## src/rtl/display_pkg.sv

```systemverilog
// display_pkg -- shared definitions for the 7-segment display blocks.
//   SEG_BLANK  : all segments off (active-low outputs)
//   AN_OFF     : all anodes off (active-low outputs)
//   RING_FIRST : ring position for digit 0 (rightmost)
//   hex_to_seg : 4-bit nibble to active-low segments {g,f,e,d,c,b,a}.
//                All 16 codes decode, because the low digits are binary.
package display_pkg;

  localparam logic [6:0] SEG_BLANK  = 7'b1111111;
  localparam logic [3:0] AN_OFF     = 4'b1111;
  localparam logic [3:0] RING_FIRST = 4'b0001;

  function automatic logic [6:0] hex_to_seg(input logic [3:0] nib);
    logic [6:0] s;
    case (nib)
      4'h0:    s = 7'b1000000;
      4'h1:    s = 7'b1111001;
      4'h2:    s = 7'b0100100;
      4'h3:    s = 7'b0110000;
      4'h4:    s = 7'b0011001;
      4'h5:    s = 7'b0010010;
      4'h6:    s = 7'b0000010;
      4'h7:    s = 7'b1111000;
      4'h8:    s = 7'b0000000;
      4'h9:    s = 7'b0010000;
      4'ha:    s = 7'b0001000;
      4'hb:    s = 7'b0000011;
      4'hc:    s = 7'b1000110;
      4'hd:    s = 7'b0100001;
      4'he:    s = 7'b0000110;
      default: s = 7'b0001110;
    endcase
    return s;
  endfunction

endpackage

```

## src/rtl/seg7_scan4_if.sv

```systemverilog
// seg7_scan4_if -- bundle between the value source and the 4-digit scanner.
//   en       : display enable (0 blanks every digit)
//   val      : 16-bit value, val[3:0] is digit 0 (rightmost)
//   dig_en   : per-digit enable, 0 blanks that digit
//   dp_in    : per-digit decimal point request, active high
//   blank_lz : 1 enables leading-zero blanking
//   an/seg/dp: active-low display drive
// There is no handshake: every signal is a clk-domain level that the
// scanner samples on every rising edge; there is no valid/ready pair.
interface seg7_scan4_if;
  logic        en;
  logic [15:0] val;
  logic [3:0]  dig_en;
  logic [3:0]  dp_in;
  logic        blank_lz;
  logic [3:0]  an;
  logic [6:0]  seg;
  logic        dp;

  modport master (
    output en, val, dig_en, dp_in, blank_lz,
    input  an, seg, dp
  );

  modport slave (
    input  en, val, dig_en, dp_in, blank_lz,
    output an, seg, dp
  );
endinterface

```

## src/rtl/seg7_prescaler.sv

```systemverilog
// seg7_prescaler -- refresh prescaler for the digit scan.
//   clk, rst_n : clock, asynchronous active-low reset
//   tick       : high for the single cycle in which the count equals
//                REFRESH_CNT-1; the count then wraps to 0.
// Runs continuously; it does not look at the display enable.
module seg7_prescaler #(
  parameter int REFRESH_CNT = 100000,
  parameter int CNT_W       = 17
) (
  input  logic clk,
  input  logic rst_n,
  output logic tick
);

  localparam logic [CNT_W-1:0] LAST = CNT_W'(REFRESH_CNT - 1);

  logic [CNT_W-1:0] count;

  assign tick = (count == LAST);

  always_ff @(posedge clk or negedge rst_n) begin
    if (!rst_n) begin
      count <= '0;
    end else if (tick) begin
      count <= '0;
    end else begin
      count <= count + 1'b1;
    end
  end

endmodule

```

## src/rtl/seg7_scan4.sv

```systemverilog
// seg7_scan4 -- time-multiplexes a 16-bit value onto a common-anode
// 4-digit 7-segment display.
//   clk, rst_n : clock, asynchronous active-low reset
//   bus        : seg7_scan4_if slave (value/controls in, an/seg/dp out)
//   dbg_ring   : current one-hot digit ring (digit 0 = 4'b0001)
// A one-hot ring advances on each prescaler tick; the selected nibble is
// decoded, blanked if required, and registered. Outputs lag the ring and
// inputs by exactly one clock.
module seg7_scan4
  import display_pkg::*;
#(
  parameter int REFRESH_CNT = 100000,
  parameter int CNT_W       = 17
) (
  input  logic         clk,
  input  logic         rst_n,
  seg7_scan4_if.slave  bus,
  output logic [3:0]   dbg_ring
);

  logic       tick;
  logic [3:0] ring;
  logic [1:0] sel;
  logic [3:0] nib;
  logic       lz_blank;
  logic       blank;

  seg7_prescaler #(
    .REFRESH_CNT (REFRESH_CNT),
    .CNT_W       (CNT_W)
  ) u_prescaler (
    .clk   (clk),
    .rst_n (rst_n),
    .tick  (tick)
  );

  // Any non-one-hot value (e.g. after an upset) is forced back to digit 0
  // on the next tick instead of being rotated.
  always_ff @(posedge clk or negedge rst_n) begin
    if (!rst_n) begin
      ring <= RING_FIRST;
    end else if (tick) begin
      case (ring)
        4'b0001: ring <= 4'b0010;
        4'b0010: ring <= 4'b0100;
        4'b0100: ring <= 4'b1000;
        4'b1000: ring <= 4'b0001;
        default: ring <= RING_FIRST;
      endcase
    end
  end

  assign dbg_ring = ring;

  always_comb begin
    case (ring)
      4'b0010: sel = 2'd1;
      4'b0100: sel = 2'd2;
      4'b1000: sel = 2'd3;
      default: sel = 2'd0;
    endcase
  end

  assign nib = bus.val[{sel, 2'b00} +: 4];

  // A digit is a leading zero when it and every digit to its left are zero.
  // Digit 0 is exempt so that a value of zero still shows "0".
  always_comb begin
    case (sel)
      2'd3:    lz_blank = (bus.val[15:12] == 4'h0);
      2'd2:    lz_blank = (bus.val[15:8]  == 8'h00);
      2'd1:    lz_blank = (bus.val[15:4]  == 12'h000);
      default: lz_blank = 1'b0;
    endcase
  end

  assign blank = !bus.en || !bus.dig_en[sel] || (bus.blank_lz && lz_blank);

  always_ff @(posedge clk or negedge rst_n) begin
    if (!rst_n) begin
      bus.an  <= AN_OFF;
      bus.seg <= SEG_BLANK;
      bus.dp  <= 1'b1;
    end else if (blank) begin
      bus.an  <= AN_OFF;
      bus.seg <= SEG_BLANK;
      bus.dp  <= 1'b1;
    end else begin
      bus.an  <= ~ring;
      bus.seg <= hex_to_seg(nib);
      bus.dp  <= ~bus.dp_in[sel];
    end
  end

endmodule
```

## src/flat_wrapper.sv

```systemverilog
// flat-port wrapper written by rule: the top's interface ports become plain ports
module seg7_scan4_flat import display_pkg::*;
#(
  parameter int REFRESH_CNT = 100000,
  parameter int CNT_W       = 17
)
  (clk, rst_n, dbg_ring, bus_en, bus_val, bus_dig_en, bus_dp_in, bus_blank_lz, bus_an, bus_seg, bus_dp);
  seg7_scan4_if bus_i ();
  input  logic clk;
  input  logic rst_n;
  output logic [3:0] dbg_ring;
  input wire logic [$bits(bus_i.en)-1:0] bus_en;
  input wire logic [$bits(bus_i.val)-1:0] bus_val;
  input wire logic [$bits(bus_i.dig_en)-1:0] bus_dig_en;
  input wire logic [$bits(bus_i.dp_in)-1:0] bus_dp_in;
  input wire logic [$bits(bus_i.blank_lz)-1:0] bus_blank_lz;
  output wire logic [$bits(bus_i.an)-1:0] bus_an;
  output wire logic [$bits(bus_i.seg)-1:0] bus_seg;
  output wire logic [$bits(bus_i.dp)-1:0] bus_dp;
  assign bus_i.en = bus_en;
  assign bus_i.val = bus_val;
  assign bus_i.dig_en = bus_dig_en;
  assign bus_i.dp_in = bus_dp_in;
  assign bus_i.blank_lz = bus_blank_lz;
  assign bus_an = bus_i.an;
  assign bus_seg = bus_i.seg;
  assign bus_dp = bus_i.dp;
  seg7_scan4 #(.REFRESH_CNT(REFRESH_CNT), .CNT_W(CNT_W)) u_core (.clk(clk), .rst_n(rst_n), .bus(bus_i), .dbg_ring(dbg_ring));
endmodule
```

## config.mk

```make
export PLATFORM = ihp-sg13g2
export DESIGN_NAME = seg7_scan4_flat
export DESIGN_NICKNAME = d
export VERILOG_FILES = /design/src/rtl/display_pkg.sv /design/src/rtl/seg7_scan4_if.sv /design/src/rtl/seg7_prescaler.sv /design/src/rtl/seg7_scan4.sv /design/src/flat_wrapper.sv
export SDC_FILE = /design/constraint.sdc
export NUM_CORES = 1
export LEC_CHECK = 0
export ABC_AREA = 1
export CORE_MARGIN = 20
export CORE_UTILIZATION = 30
export CTS_CLUSTER_DIAMETER = 150
export DETAILED_ROUTE_END_ITERATION = 7
export DONT_BUFFER_PORTS = 1
export PLACE_DENSITY = 0.5
export SLEW_MARGIN = 25
export SYNTH_ARGS = -nofsm -noshare
export SYNTH_HDL_FRONTEND = slang
export SYNTH_SLANG_ARGS = --single-unit
```

## constraint.sdc

```tcl
create_clock -name clk -period 4.1 [get_ports clk]
set_input_delay 1.025 -clock clk [delete_from_list [all_inputs] [get_ports clk]]
set_output_delay 1.025 -clock clk [all_outputs]
set_load 0.05 [all_outputs]
```

==> results.cfg <==
[status]
status = finished, final reports clean

[worst_setup_path]
max_stage_delay_ps = 360
worstSetupStartpointType = flop
crit_path_end_kind = flop
r2r_cells = 11
crit_type = flop to flop
critPathSlowestCell = nand4_1
cp.required_ps = 4190
worstPathCellList = inv_1 -> nand4_1 -> nand2_1 -> inv_1 -> nand2b_1 -> nand3_1 -> nand2_1 -> nand3_1 -> inv_1 -> o21ai_1 -> nor3_1
crit_arrival_ps = 2160
cp_max_fo = 7
crit_top_cell = inv_1

[placed_design]
dpl-instance-area_sq_um = 3160
hpwl_microns = 4420
portBuffers = 0
gp_congestion = 0.572

[clock_tree]
post-cts-setup-buffer-count = 0
cts_resized = 0
root_buffer = buf_4
numCtsBuffers = 9
cts_tree = built
cts_sinks = 33
holdBufCountCts = 0
htree_levels = 3
clk_pin_slew_ps = 40
clock_latency_ps = 220
clockBufferDepth = 2

[global_route]
grt_pass1_vias = 1511
grt_max_degree = 34
grt_overflow = 0
grt_pass1_wl_microns = 8890
grt_usage = 0.0399
antenna_found_initial = 0

[logic_synthesis]
synthCells = 220
synth_area_leader_cell = dfrbpq_1
synth_comb_area_leader = simple AND/OR/NAND/NOR gates
synth_xor_xnor_area_share = 0.0275
synth-compound-area-share = 0.0796
netlist_area_sq_um = 3170
synth.area.top_cells = dfrbpq_1 51%, inv_1 7.0%, nand2_1 6.6%, nor2_1 5.3%, a21oi_1 4.0%
syn_nets = 248
synth.area.mux_share = 0
yosys.area_share.simple = 0.302
netlist.area_leader.share = 0.510
ys_warn_count = 1
seq_area_frac_synth = 0.510
yosysUniqueCellTypes = 25
postSynthAreaPerCell_sq_um = 14.4
ys_seq_elements = 33

[route]
ant_nets = 0
drt-metal2-wl_microns = 2840
drtIter0Drc = 44
routed_wl_microns = 5470
vias = 1401
vias_per_cell = 5.96
remaining_drc_errors = 0
dr_wl_metal3_microns = 2550
route.metal4.wl_microns = 82
drt-pass1-iter-count = 4
wire_per_inst_microns = 23.3

[timing]
finalCriticalPeriod_ps = 2070
post-route-period-util = 0.506
tns_ps = 0
hold_slack_ps = 281
fin_skew_ps = 3.34
worstMarginPinSlew_ps = 387
finalSetupViolCount = 0
rsz0062_at_grt = no
drv_slew = 0
fmaxAchievable_mhz = 482
drv_fanout = 0
hold_viol = 0
relSlewSlack = 0.846

[floorplanning]
initial_utilization = 0.315
dieArea_sq_um = 20400
die_w_microns = 143
taps = 0
core_sq_um = 10000
die_h_microns = 143
io_pins = 44
num_rows = 26

[cells_and_area]
final_common_cell = inv_1
syn_to_final_growth_pct = 5.04
layout_common_cells = 48 x inv_1, 33 x dfrbpq_1, 29 x nand2_1
drive_gt1_frac = 0.0681
finalInstanceArea_sq_um = 3330
finalNetCount = 258
n_antenna_cell = 0

[worst_hold_path]
hold_depth = 1
holdCritPathClass = flop to flop

[power_and_ir_drop]
cellPowerDensity_nw_per_um2 = 187
leakagePower_uw = 0.426
irDropWorstVdd_v = 0.00124
total_power_uw = 624

[flow_run]
drv_cap = 0
## per-stage QoR
stage	util	worst slack (ps)	std cells
after floorplan	-	2280	220
after CTS	0.331	2030	235
final	0.331	2030	235
after global placement	0.314	2090	219
after detailed placement	0.314	2040	219
after global routing	0.331	1730	235
## layer usage
| layer | track usage | vias up | share of wire |
|---|---|---|---|
| Metal5 | 0 | - | 0 |
| Metal4 | 0 | 0 | 0.015 |
| Metal3 | 0.0668 | 21 | 0.47 |
| Metal2 | 0.0959 | 628 | 0.52 |
| Metal1 | - | 752 | - |
## flip-flops by register name (all words and copies together), names as in the netlist
name                      count
u_core.bus.seg                7
u_core.bus.an                 4
u_core.bus.dp                 1
u_core.u_prescaler.count     17
u_core.dbg_ring               4
## final cells by class
class,instances,area (sq um)
Multi-Input combinational cell,142,1300
Fill cell,686,6720
Clock inverter,7,38.1
Clock buffer,9,131
Timing Repair Buffer,3,21.8
Inverter,41,223
Sequential cell,33,1620
## worst paths after layout
kind,from,end,slack (ps)
setup / recovery,u_core.dbg_ring[3],u_core.bus.seg[0],2030
hold / removal,u_core.u_prescaler.count[13],u_core.u_prescaler.count[13],280
setup reg to reg,u_core.dbg_ring[3],u_core.bus.seg[0],2030
hold reg to reg,u_core.u_prescaler.count[13],u_core.u_prescaler.count[13],280
max in group asynchronous,rst_n,u_core.bus.seg[4],3160
min in group asynchronous,rst_n,u_core.u_prescaler.count[5],910
## critical path, delay by kind of cell (launching register included)
family	cells	cell delay [ps]
flops	1	320
simple gates	7	1140
buf+inv	3	410
compound gates	1	90
## cell usage after synthesis
cell type  number
nor2b_1         8
a21oi_1        14
nand3b_1        2
nand2_2         2
o21ai_1        10
nand2b_2        1
a22oi_1         2
and3_1          1
xnor2_1         3
inv_1          41
nand4_1         6
nor3_2          3
nand3_1        12
xor2_1          3
nor4_1          4
buf_2           1
nand2_1        29
and2_1          1
nor3_1          8
nor2b_2         1
a21o_1          1
nand2b_1        8
buf_1           3
dfrbpq_1       33
nor2_1         23
## where the power goes
group,internal [uW],total (uW),switching (uW)
clock,85.4,162,76.3
combinational,7.03,24.9,17.9
sequential,436,437,0.746
total,529,624,94.9
## logic make-up (layout without fill, tap and decap cells)
kind of cell / Yosys count / count (layout)
AOI/OAI and AO/OA: 27 / 27
xor gates and xnor gates: 6 / 6
buffers and inverters: 45 / 60
DFF: 33 / 33
and+or+nand+nor: 109 / 109
Note: power is estimated with default switching activity, not from simulation.
